File: src/rtl/pokey_pkg.sv
// Shared POKEY definitions: AUDC bit positions and the AUDF register type.
package pokey_pkg;

  localparam int unsigned DIST_NO5  = 7;
  localparam int unsigned DIST_SEL4 = 6;
  localparam int unsigned DIST_PURE = 5;
  localparam int unsigned VOL_ONLY  = 4;
  localparam int unsigned VOL_MSB   = 3;
  localparam int unsigned VOL_LSB   = 0;

  typedef logic [7:0] audf_t;

endpackage

File: src/rtl/chan_divider.sv
// Audio channel 8-bit reloadable divider with STIMER restart and underflow pulse.
module chan_divider
  import pokey_pkg::*;
(
  input  logic       clk,
  input  logic       reset,
  input  logic       enn,
  input  logic       baseTick,
  input  logic       stimer,
  input  logic [7:0] audf,
  output logic       reload,
  output logic       underflow
);

  audf_t count;

  // Reload-on-count qualifier; the parent samples its distortion on this same edge.
  assign reload = enn & baseTick & ~stimer & (count == '0);

  always_ff @(negedge clk or posedge reset) begin
    if (reset) begin
      count     <= '0;
      underflow <= 1'b0;
    end else if (enn) begin
      underflow <= reload;
      if (stimer) begin
        count <= audf;
      end else if (baseTick) begin
        if (count == '0) count <= audf;
        else             count <= count - 8'd1;
      end
    end
  end

endmodule

File: src/rtl/audio_channel.sv
// Single POKEY audio channel: divider, distortion, optional high-pass, volume.
// Macro POKEY_HIPASS_EN enables the high-pass flip-flop and XOR stage.
module audio_channel
  import pokey_pkg::*;
(
  input  logic       clk,
  input  logic       reset,
  input  logic       enn,
  input  logic       baseTick,
  input  logic       stimer,
  input  logic [7:0] audf,
  input  logic [7:0] audc,
  input  logic       poly4bit,
  input  logic       poly5bit,
  input  logic       poly917bit,
  input  logic       hpEn,
  input  logic       hpClk,
  output logic       underflow,
  output logic       chanOut,
  output logic [3:0] volOut
);

  logic reload;
  logic tone_ff;
  logic gate;
  logic src;

  chan_divider u_div (
    .clk       (clk),
    .reset     (reset),
    .enn       (enn),
    .baseTick  (baseTick),
    .stimer    (stimer),
    .audf      (audf),
    .reload    (reload),
    .underflow (underflow)
  );

  always_comb begin
    gate = audc[DIST_NO5] | poly5bit;
    src  = audc[DIST_PURE] ? ~tone_ff
                           : (audc[DIST_SEL4] ? poly4bit : poly917bit);
  end

  always_ff @(negedge clk or posedge reset) begin
    if (reset) begin
      tone_ff <= 1'b0;
    end else if (enn) begin
      if (stimer)              tone_ff <= 1'b0;
      else if (reload && gate) tone_ff <= src;
    end
  end

`ifdef POKEY_HIPASS_EN
  logic hp_ff;

  // Captures the pre-edge tone value even when the own underflow fires together.
  always_ff @(negedge clk or posedge reset) begin
    if (reset) begin
      hp_ff <= 1'b0;
    end else if (enn) begin
      if (stimer)     hp_ff <= 1'b0;
      else if (hpClk) hp_ff <= tone_ff;
    end
  end

  assign chanOut = hpEn ? (tone_ff ^ hp_ff) : tone_ff;
`else
  logic unused_hp;
  assign unused_hp = hpEn ^ hpClk;
  assign chanOut   = tone_ff;
`endif

  always_comb begin
    if (audc[VOL_ONLY]) volOut = audc[VOL_MSB:VOL_LSB];
    else if (chanOut)   volOut = audc[VOL_MSB:VOL_LSB];
    else                volOut = '0;
  end

endmodule

File: config.mk
export PLATFORM = asap7
export DESIGN_NAME = audio_channel
export DESIGN_NICKNAME = d
export VERILOG_FILES = /design/src/rtl/pokey_pkg.sv /design/src/rtl/chan_divider.sv /design/src/rtl/audio_channel.sv
export SDC_FILE = /design/constraint.sdc
export NUM_CORES = 1
export LEC_CHECK = 0
export BUFFER_PORTS_ARGS = -buffer_cell BUFx3_ASAP7_75t_R
export CORE_AREA = 1.5 1.5 6.1 6.3
export CORNER = TC
export CTS_CLUSTER_SIZE = 12
export DETAILED_ROUTE_END_ITERATION = 12
export DIE_AREA = 0 0 7.6 7.8
export PLACE_DENSITY = 0.92
export SYNTH_ARGS = -nofsm -noshare
export SYNTH_HDL_FRONTEND = slang
export SYNTH_SLANG_ARGS = --single-unit
File: constraint.sdc
# times in ps, capacitances in fF
create_clock -name clk -period 670 [get_ports clk]
set_clock_uncertainty 20 [all_clocks]
set_input_delay 100.5 -clock clk [delete_from_list [all_inputs] [get_ports clk]]
set_output_delay 100.5 -clock clk [all_outputs]
set_load 2 [all_outputs]
==> results by group, run 1 <==
Detailed routing
  – Vias/cell: between 5 and 6
  – Drt pass-1 iters: 2
  – Antenna Violating Nets Remaining: 0
  – Iter 0 DRT Violations: 40
  – Residual DRC count: 0
  – Final wirelength: around 240 um
  – Via count: 930
  – WL/cell: about 1.5 um

Placed design
  – Placed cells: 151
  – Buffers on Ports: 29
  – Hpwl dp: between 150 and 200 um
  – GP Congestion: 0.480

Floorplan
  – I/O pin cnt: 32
  – Die Width: 7.60 um
  – Starting Density: about half
  – DIE HEIGHT: roughly 7.8 um
  – Die ar.: a little under 60 um^2
  – Floorplan row count: 17
  – Core area: ~21 um^2

Setup path
  – Kind of end point of the critical path: primary output
  – FF-to-FF path depth: 4
  – Critical path class: register to primary output
  – CP Launch Type: register
  – Arrival time at the worst endpoint: approximately 530 ps
  – CP required: ~550 ps
  – CP max FO: 4

CTS
  – CTS tree: done
  – CTS resizes: 0
  – Clk slew on worst S/H paths: between 10 and 15 ps
  – # clock sinks: 10
  – H-tree Lvls: 1
  – Hold buffer count at CTS: 0
  – Post-CTS Setup Repair Bufs: 0
  – Max Root-Sink Buffers: 2
  – CTS Buf Count: 3
  – Clock root buffer: BUFx2
  – Worst-skew pair later-pin latency: roughly 55 ps

Synthesis
  – Synth cell types: 25
  – Ys flop type: DFFASRHQNx1
  – Synth area leader: DFFASRHQNx1
  – Sequential area share after synthesis: between 30% and 40%
  – Post-Syn Area: 10.3 um^2
  – FF+latch count, synth: 10
  – Synth area leaders: DFFASRHQNx1, AND2x2, INVx1, OA211x2, OAI21x1
  – Mean Syn Cell Area: roughly 0.13 um^2
  – Synth top area share: a little under two fifths
  – Asr flop ratio synth: 100%
  – Synthesis Warnings: 1
  – Cells after synthesis: 82

STA
  – Max_slew headroom: approximately three quarters
  – Final setup viols: 0
  – RSZ-0062 raised after global routing: no
  – Hold Fails Final Rpt: 0
  – Final Max Slew Viols: 0
  – Slew @ Worst Pin: roughly 85 ps
  – Setup TNS: 0 ps

Global routing
  – Number of global-route vias before repair: just over 900
  – Gr usage total: between 5 and 6%
  – Largest net degree at the start of global routing: 15
  – First-pass GRT wire length: around 400 um
  – Overflow after GRT: 0

Power
  – Max VDD drop: between 0.0015 and 0.002 V
  – Total power draw: 0.0000636 W
  – P per Cell Area: roughly 4300 nW/um^2
  – Leakage power: 10.8 nW

Cells and area
  – Final #Nets: approximately 160
  – Antenna cells: 0
  – Layout area overhead: 42.3%
  – Fillers: approximately 120
  – Multi-input gate area: between 5 and 6 um^2
  – Register Area: 3.79 um^2
  – Layout cell share with drive strength beyond 1: between 40% and 50%
  – Non-Filler Instances: around 160

Worst hold path
  – HP Class: register to register
  – Hold path cells: 2

Flow run
  – Max-cap violation count: 0

Outcome
  – Status: finished clean
where the power goes:
part / total [W] / leakage, nW / internal [W] / switching (W)
Sequential: 0.0000214 / 1.73 / 0.0000182 / 0.00000327
Clock: 0.0000252 / 0.767 / 0.0000133 / 0.0000119
Combinational: 0.0000169 / 8.32 / 0.00000949 / 0.00000739
cell families (layout without fill, tap and decap cells):
group | Yosys count | after routing | share of synthesized area [%]
AO/OA/AOI/OAI | 25 | 25 | 27.1
flip-flops | 10 | 10 | 36.7
other | 1 | 10 | 0.423
buffers and inverters | 17 | 56 | 9.45
AND/OR/NAND/NOR | 29 | 29 | 26.4
layout make-up:
| cell class | count | share of cell area, % |
|---|---|---|
| flip-flops and latches | 10 | 25.8 |
| clock inverters | 10 | 2.97 |
| inverters | 13 | 3.87 |
| multi-input cells | 54 | 37.6 |
| tie cells | 10 | 2.97 |
| well taps | 34 | 6.74 |
| clock buffers | 4 | 2.87 |
| repair buffers | 29 | 17.2 |
Yosys cell counts, types with 3 or more instances:
master	number
OR3x1	5
OAI21x1	4
INVx1	14
AO21x1	5
OA21x2	4
AND3x1	3
DFFASRHQNx1	10
AND2x2	7
OA211x2	5
AO32x1	3
NAND2x1	3
state kept, by name, summed over array words and instances, names as in the netlist:
name and cells:
u_div.count 8, u_div.underflow 1, chanOut 1
metal layers:
metal,track usage [%],routed length (um),part of all wire [%]
M3,9.36,105,44
M5,2.61,15,6.3
M7,0,0,0
M6,0,0,0
M4,3.65,31,13
M2,10.5,86,36
final timing paths:
kind                                        end             from  slack (ps)
worst max-delay path                  volOut[3]          chanOut          15
worst min-delay path            u_div.underflow  u_div.underflow          48
worst max register to register   u_div.count[5]   u_div.count[0]         402
worst min register to register  u_div.underflow  u_div.underflow          48
max in group asynchronous        u_div.count[6]            reset         231
min in group asynchronous               chanOut            reset         377
worst max-delay path, stage by stage (launching register included):
cell	delay, ps
DFFASRHQNx1	55
INVx1	21
OR2x2	29
AND2x2	21
BUFx3	18
layout by cell type (no fill, tap or decap):
cell and instances:
AO21x1 5, AND4x2 1, OA211x2 5, AND5x1 2, AND4x1 2, OR3x1 5
NAND2x1 3, OAI22x1 1, AO221x1 1, BUFx2 3, DFFASRHQNx1 10, INVx1 23
OAI21x1 4, AO32x1 3, AND3x1 3, OR4x1 1, TIEHIx1 10, OR2x2 2
AOI21x1 1, BUFx10 1, AND2x4 1, OA21x2 4, BUFx3 29, AND2x2 7
NOR2x1 2, OA33x2 1
per-stage QoR:
stage	area (um^2)	worst slack (ps)	hold slack, ps	utilization, %
after detailed placement	13.9	36.4	48.9	66.7
final	14.7	14.8	48.4	70.7
after CTS	14.7	13.9	48.4	70.7
after floorplan	10.7	51.6	45.7	-
after global placement	13.9	38.3	48.3	66.7
after global routing	14.7	5.90	50.2	70.7
Power figures use the tool's default switching activity.
==> run 2: changes to the inputs <==
- CORE_AREA: 1.5 1.5 6.1 6.3 -> 1 1 5.6 5.8
- DIE_AREA: 0 0 7.6 7.8 -> 0 0 6.6 6.8
- MAX_ROUTING_LAYER: unset -> M5
- SETUP_SLACK_MARGIN: unset -> 30.0
==> run 2 against run 1 <==
  * Utilization rose by 0.91 points
  * Total power down 0.62%
  * Largest cell class unchanged
  * Critical path depth did not move
==> results by group, run 2 (same netlist as run 1, synthesis figures left out) <==
Outcome
  – Status: finished clean (unchanged)

CTS
  – Worst-skew pair later-pin latency: 55 ps (about the same)
  – Hold buffer count at CTS: 0 (unchanged)
  – H-tree Lvls: 1 (unchanged)
  – # clock sinks: 10 (unchanged)
  – Clock root buffer: BUFx2 (unchanged)
  – Clk slew on worst S/H paths: 11 ps (was 12 ps)
  – CTS tree: done (unchanged)
  – Max Root-Sink Buffers: 2 (unchanged)
  – CTS Buf Count: 3 (unchanged)

Setup path
  – Arrival time at the worst endpoint: 524 ps (was 535 ps)
  – Critical R2R Launch: u_div.count[0] (unchanged)
  – Reg2reg end: u_div.count[1] (was u_div.count[5])
  – Kind of end point of the critical path: primary output (unchanged)
  – CP max FO: 4 (unchanged)
  – FF-to-FF path depth: 4 (unchanged)
  – Critical path class: register to primary output (unchanged)
  – CP required: 550 ps (about the same)
  – CP Launch Type: register (unchanged)
  – R2r setup slk: 400 ps (was 402 ps)

Detailed routing
  – Via count: 1003 (was 930)
  – Iter 0 DRT Violations: 20 (was 40)
  – Drt pass-1 iters: 2 (unchanged)
  – Vias/cell: 6.04 (was 5.67)
  – WL/cell: 1.34 um (was 1.45 um)
  – Antenna Violating Nets Remaining: 0 (unchanged)
  – Residual DRC count: 0 (unchanged)
  – Final wirelength: 222 um (was 238 um)

STA
  – Final Max Slew Viols: 0 (unchanged)
  – RSZ-0062 raised after global routing: yes (was no)
  – Slew @ Worst Pin: 85.1 ps (was 84.6 ps)
  – Final setup viols: 0 (unchanged)
  – Hold Worst Slack: 47.7 ps (was 48.4 ps)
  – Setup TNS: 0 ps (unchanged)
  – Max_slew headroom: 73.4% (was 73.6%)
  – Hold Fails Final Rpt: 0 (unchanged)

Placed design
  – Buffers on Ports: 29 (unchanged)
  – Dpl cell area: 13.9 um^2 (unchanged)
  – GP Congestion: 0.496 (was 0.480)
  – Hpwl dp: 173 um (was 190 um)

Cells and area
  – Final #Nets: 159 (was 157)
  – Most common cell after layout, fill and taps aside: BUFx3 (unchanged)
  – Commonest non-fill, non-tap cells in the layout: BUFx3, INVx1, DFFASRHQNx1, TIEHIx1, AND2x2 (unchanged)
  – Largest Register: u_div.count (unchanged)
  – Fin area: 14.9 um^2 (was 14.7 um^2)
  – Max FFs per register: 8 (unchanged)
  – Final design utilization: 71.6% (was 70.7%)
  – Antenna cells: 0 (unchanged)
  – Layout area overhead: 44.2% (was 42.3%)
  – Layout cell share with drive strength beyond 1: 43.2% (was 41.5%)

Floorplan
  – DIE HEIGHT: 6.80 um (was 7.80 um)
  – Die Width: 6.60 um (was 7.60 um)
  – Die ar.: 44.9 um^2 (was 59.3 um^2)
  – Core area: 20.8 um^2 (unchanged)
  – Starting Density: 49.6% (unchanged)
  – I/O pin cnt: 32 (unchanged)
  – Floorplan row count: 17 (unchanged)

Worst hold path
  – Hold Crit Endpoint: u_div.underflow (unchanged)
  – Worst Hold Launch: u_div.underflow (unchanged)
  – Hold path cells: 2 (unchanged)
  – HP Class: register to register (unchanged)

Global routing
  – Gr usage total: 8.76% (was 5.27%)
  – First-pass GRT wire length: 379 um (was 400 um)
  – Number of global-route vias before repair: 965 (was 921)
  – Overflow after GRT: 0 (unchanged)
  – Largest net degree at the start of global routing: 15 (unchanged)

Power
  – P per Cell Area: 4240 nW/um^2 (was 4320 nW/um^2)
  – Max VDD drop: 0.00152 V (was 0.00180 V)
  – Total power draw: 0.0000632 W (was 0.0000636 W)
  – Leakage power: 11.3 nW (was 10.8 nW)

Flow run
  – Max-cap violation count: 0 (unchanged)
-- run 2: cell types whose count changed in the layout (fill, tap and decap cells not counted), sizes merged --
cell	previous run	this run
BUF	33	35
-- run 2: per-layer routing --
layer / GRT usage, % / vias to the layer above / wire [um]
M5: 3.32 / 0 / 12
M7: - / - / 0
M1: - / 381 / -
M4: 3.62 / 24 / 28
M6: - / 0 / 0
M3: 12.0 / 86 / 102
M2: 14.4 / 512 / 78
-- run 2: stage by stage --
stage                     setup WS (ps)  cells
final                              25.2    166
after global routing               18.3    166
after CTS                          25.8    165
after detailed placement           36.4    151
after global placement             38.4    151
after floorplan                    51.6     91
-- run 2: area by class of cell --
cell class                      instances  area (um^2)
Sequential cell                        10         3.79
Inverter                               13        0.583
Timing Repair Buffer                   31         2.71
Fill cell                             122         5.92
Clock inverter                         10        0.437
Clock buffer                            4        0.423
Multi-Input combinational cell         54         5.53
Tie cell                               10        0.437
Tap cell                               34        0.991
-- run 2: critical path: stages, from the launching register on --
cell and delay, ps:
DFFASRHQNx1 58, INVx2 10, OR2x2 27, AND2x2 21
BUFx3 19
-- run 2: worst max path at each step --
| stage | startpoint | endpoint | slack, ps | depth (start not counted) |
|---|---|---|---|---|
| 2_1_floorplan | enn | u_div.count[5] | 52 | 6 |
| 3_3_place_gp | enn | u_div.count[5] | 38 | 5 |
| 3_5_place_dp | enn | u_div.count[5] | 36 | 5 |
| 4_1_cts | chanOut | volOut[3] | 26 | 4 |
| 5_1_grt | chanOut | volOut[3] | 18 | 4 |
| 6_report | chanOut | volOut[3] | 25 | 4 |
-- run 2: power by group --
group / internal (W) / switching, W
clock network: 0.0000133 / 0.0000115
logic: 0.00000951 / 0.00000735
registers: 0.0000182 / 0.00000336
-- run 2: repair_timing --
action,CTS,global route
setup endpoints to repair,4,4
resized for setup,1,0
pin swaps,1,0
setup buffers,1,1
==> run 3: changes to the inputs <==
- SETUP_SLACK_MARGIN: 30.0 -> unset
==> run 3 against run 2 <==
  * Register-to-register slack about the same
  * Critical path depth unchanged
  * Routed wire length down 3.2%
  * First-iteration DRC count down 15%
  * Sequential share of layout area up 0.33 points
  * Critical path type unchanged
  * Largest cell class unchanged
  * Highest routed layer unchanged
==> results by group, run 3 (same netlist as run 1, synthesis figures left out) <==
Cells and area
  – Antenna cells: 0 (unchanged)
  – Register Area: 3.79 um^2 (unchanged)
  – Fin area: 14.7 um^2 (was 14.9 um^2)
  – Final #Nets: 157 (was 159)
  – Layout cell share with drive strength beyond 1: 41.5% (was 43.2%)
  – Layout area overhead: 42.3% (was 44.2%)
  – Multi-input gate area: 5.53 um^2 (unchanged)
  – Largest Register: u_div.count (unchanged)
  – Max FFs per register: 8 (unchanged)
  – Non-Filler Instances: 164 (was 166)
  – Most common cell after layout, fill and taps aside: BUFx3 (unchanged)
  – Commonest non-fill, non-tap cells in the layout: BUFx3, INVx1, DFFASRHQNx1, TIEHIx1, AND2x2 (unchanged)
  – Fillers: 123 (was 122)
  – Final design utilization: 70.7% (was 71.6%)

Setup path
  – Crit path buf inv count: 2 (unchanged)
  – Slowest-stage cell, CP: DFFASRHQNx1 (unchanged)
  – Slowest stage delay, CP: 54 ps (was 58 ps)
  – CP required: 550 ps (about the same)
  – CP Launch Type: register (unchanged)
  – Arrival time at the worst endpoint: 534 ps (was 524 ps)
  – Critical path class: register to primary output (unchanged)
  – Kind of end point of the critical path: primary output (unchanged)
  – Crit-path cells: INVx1, OR2x2, AND2x2, BUFx3 (was INVx2, OR2x2, AND2x2, BUFx3)
  – CP delay by family, top: flip-flops (unchanged)
  – CP max FO: 4 (unchanged)

Floorplan
  – I/O pin cnt: 32 (unchanged)
  – Starting Density: 49.6% (unchanged)
  – Core area: 20.8 um^2 (unchanged)
  – Floorplan row count: 17 (unchanged)
  – Die Width: 6.60 um (unchanged)
  – Die ar.: 44.9 um^2 (unchanged)
  – DIE HEIGHT: 6.80 um (unchanged)

Detailed routing
  – Final wirelength: 215 um (was 222 um)
  – M2 WL: 77 um (was 78 um)
  – Antenna Violating Nets Remaining: 0 (unchanged)
  – Routed wl M3: 99 um (was 102 um)
  – Iter 0 DRT Violations: 17 (was 20)
  – Via count: 946 (was 1003)
  – Vias/cell: 5.77 (was 6.04)
  – Drt pass-1 iters: 3 (was 2)
  – WL/cell: 1.31 um (was 1.34 um)
  – Residual DRC count: 0 (unchanged)
  – Highest routed layer: M5 (unchanged)
  – M4 wire len: 27 um (was 28 um)

Placed design
  – GP Congestion: 0.496 (unchanged)
  – Buffers on Ports: 29 (unchanged)
  – Dpl cell area: 13.9 um^2 (unchanged)
  – Placed cells: 151 (unchanged)
  – Hpwl dp: 173 um (unchanged)

Power
  – Max VDD drop: 0.00151 V (was 0.00152 V)
  – P_sw: 0.0000219 W (was 0.0000222 W)
  – Switching Share: 34.9% (was 35.1%)
  – Comb power frac: 26.8% (was 26.7%)
  – Sequential share of power: 34.2% (was 34.1%)
  – Internal power: 0.0000410 W (about the same)
  – Clk network pwr share: 39.0% (was 39.2%)
  – Leakage power: 10.8 nW (was 11.3 nW)
  – P per Cell Area: 4280 nW/um^2 (was 4240 nW/um^2)

CTS
  – Hold buffer count at CTS: 0 (unchanged)
  – Max Root-Sink Buffers: 2 (unchanged)
  – Worst-skew pair later-pin latency: 54 ps (was 55 ps)
  – CTS resizes: 0 (was 1)
  – Clk slew on worst S/H paths: 11 ps (about the same)
  – CTS Buf Count: 3 (unchanged)
  – # clock sinks: 10 (unchanged)
  – H-tree Lvls: 1 (unchanged)
  – CTS tree: done (unchanged)
  – Clock root buffer: BUFx2 (unchanged)
  – Post-CTS Setup Repair Bufs: 0 (was 1)

STA
  – RSZ-0062 raised after global routing: no (was yes)
  – Max_slew headroom: 73.2% (was 73.4%)
  – Hold Fails Final Rpt: 0 (unchanged)
  – Final Max Slew Viols: 0 (unchanged)
  – Final setup viols: 0 (unchanged)
  – Setup TNS: 0 ps (unchanged)
  – Slew @ Worst Pin: 85.8 ps (was 85.1 ps)

Outcome
  – Status: finished clean (unchanged)

Worst hold path
  – HP Class: register to register (unchanged)

Global routing
  – Overflow after GRT: 0 (unchanged)
  – First-pass GRT wire length: 376 um (was 379 um)
  – Gr usage total: 8.69% (was 8.76%)
  – Largest net degree at the start of global routing: 15 (unchanged)
  – Number of global-route vias before repair: 951 (was 965)

Flow run
  – Max-cap violation count: 0 (unchanged)
run 3: worst reg2reg max path, stage delays in order, from the launching register on:
cell and delay, ps:
DFFASRHQNx1 74, AND4x2 55, AO32x1 48, OA211x2 36, OR3x1 16
run 3: worst paths after layout:
check                      cells past startpoint       startpoint  slack [ps]         endpoint
max reg2reg                                    4   u_div.count[0]         401   u_div.count[5]
max in group asynchronous                      2            reset         229   u_div.count[0]
min in group asynchronous                      2            reset         378   u_div.count[3]
max                                            4          chanOut          15        volOut[3]
min                                            2  u_div.underflow          47  u_div.underflow
min reg2reg                                    2  u_div.underflow          47  u_div.underflow
run 3: layout make-up:
type / instances / share of cell area, %
repair buffers: 29 / 17.2
tie cells: 10 / 2.97
inverters: 13 / 3.87
flip-flops and latches: 10 / 25.8
multi-input cells: 54 / 37.6
well taps: 34 / 6.74
clock inverters: 10 / 2.97
clock buffers: 4 / 2.87
run 3: power by group through the flow:
| stage | Sequential (W) | Clock, W | Combinational (W) |
|---|---|---|---|
| 2_1_floorplan | 0.0000211 | 0.00000373 | 0.0000125 |
| 3_3_place_gp | 0.0000215 | 0.00000373 | 0.0000165 |
| 3_5_place_dp | 0.0000217 | 0.00000373 | 0.0000168 |
| 4_1_cts | 0.0000215 | 0.0000248 | 0.0000168 |
| 5_1_grt | 0.0000218 | 0.0000268 | 0.0000177 |
| 6_report | 0.0000215 | 0.0000246 | 0.0000169 |
run 3: routing by layer:
metal / vias to the layer above / GRT usage (%)
M2: 479 / 14.5
M4: 18 / 3.62
M1: 377 / -
M3: 72 / 11.7
M6: 0 / -
M5: 0 / 3.32
M7: - / -
run 3: stage by stage:
step           total power, W  worst slack [ps]  hold WS [ps]
2_1_floorplan       0.0000374              51.6          45.7
3_3_place_gp        0.0000417              38.4          48.2
3_5_place_dp        0.0000422              36.4          48.2
4_1_cts             0.0000631              13.8          47.7
5_1_grt             0.0000663              7.32          50.1
6_report            0.0000629              15.2          47.4
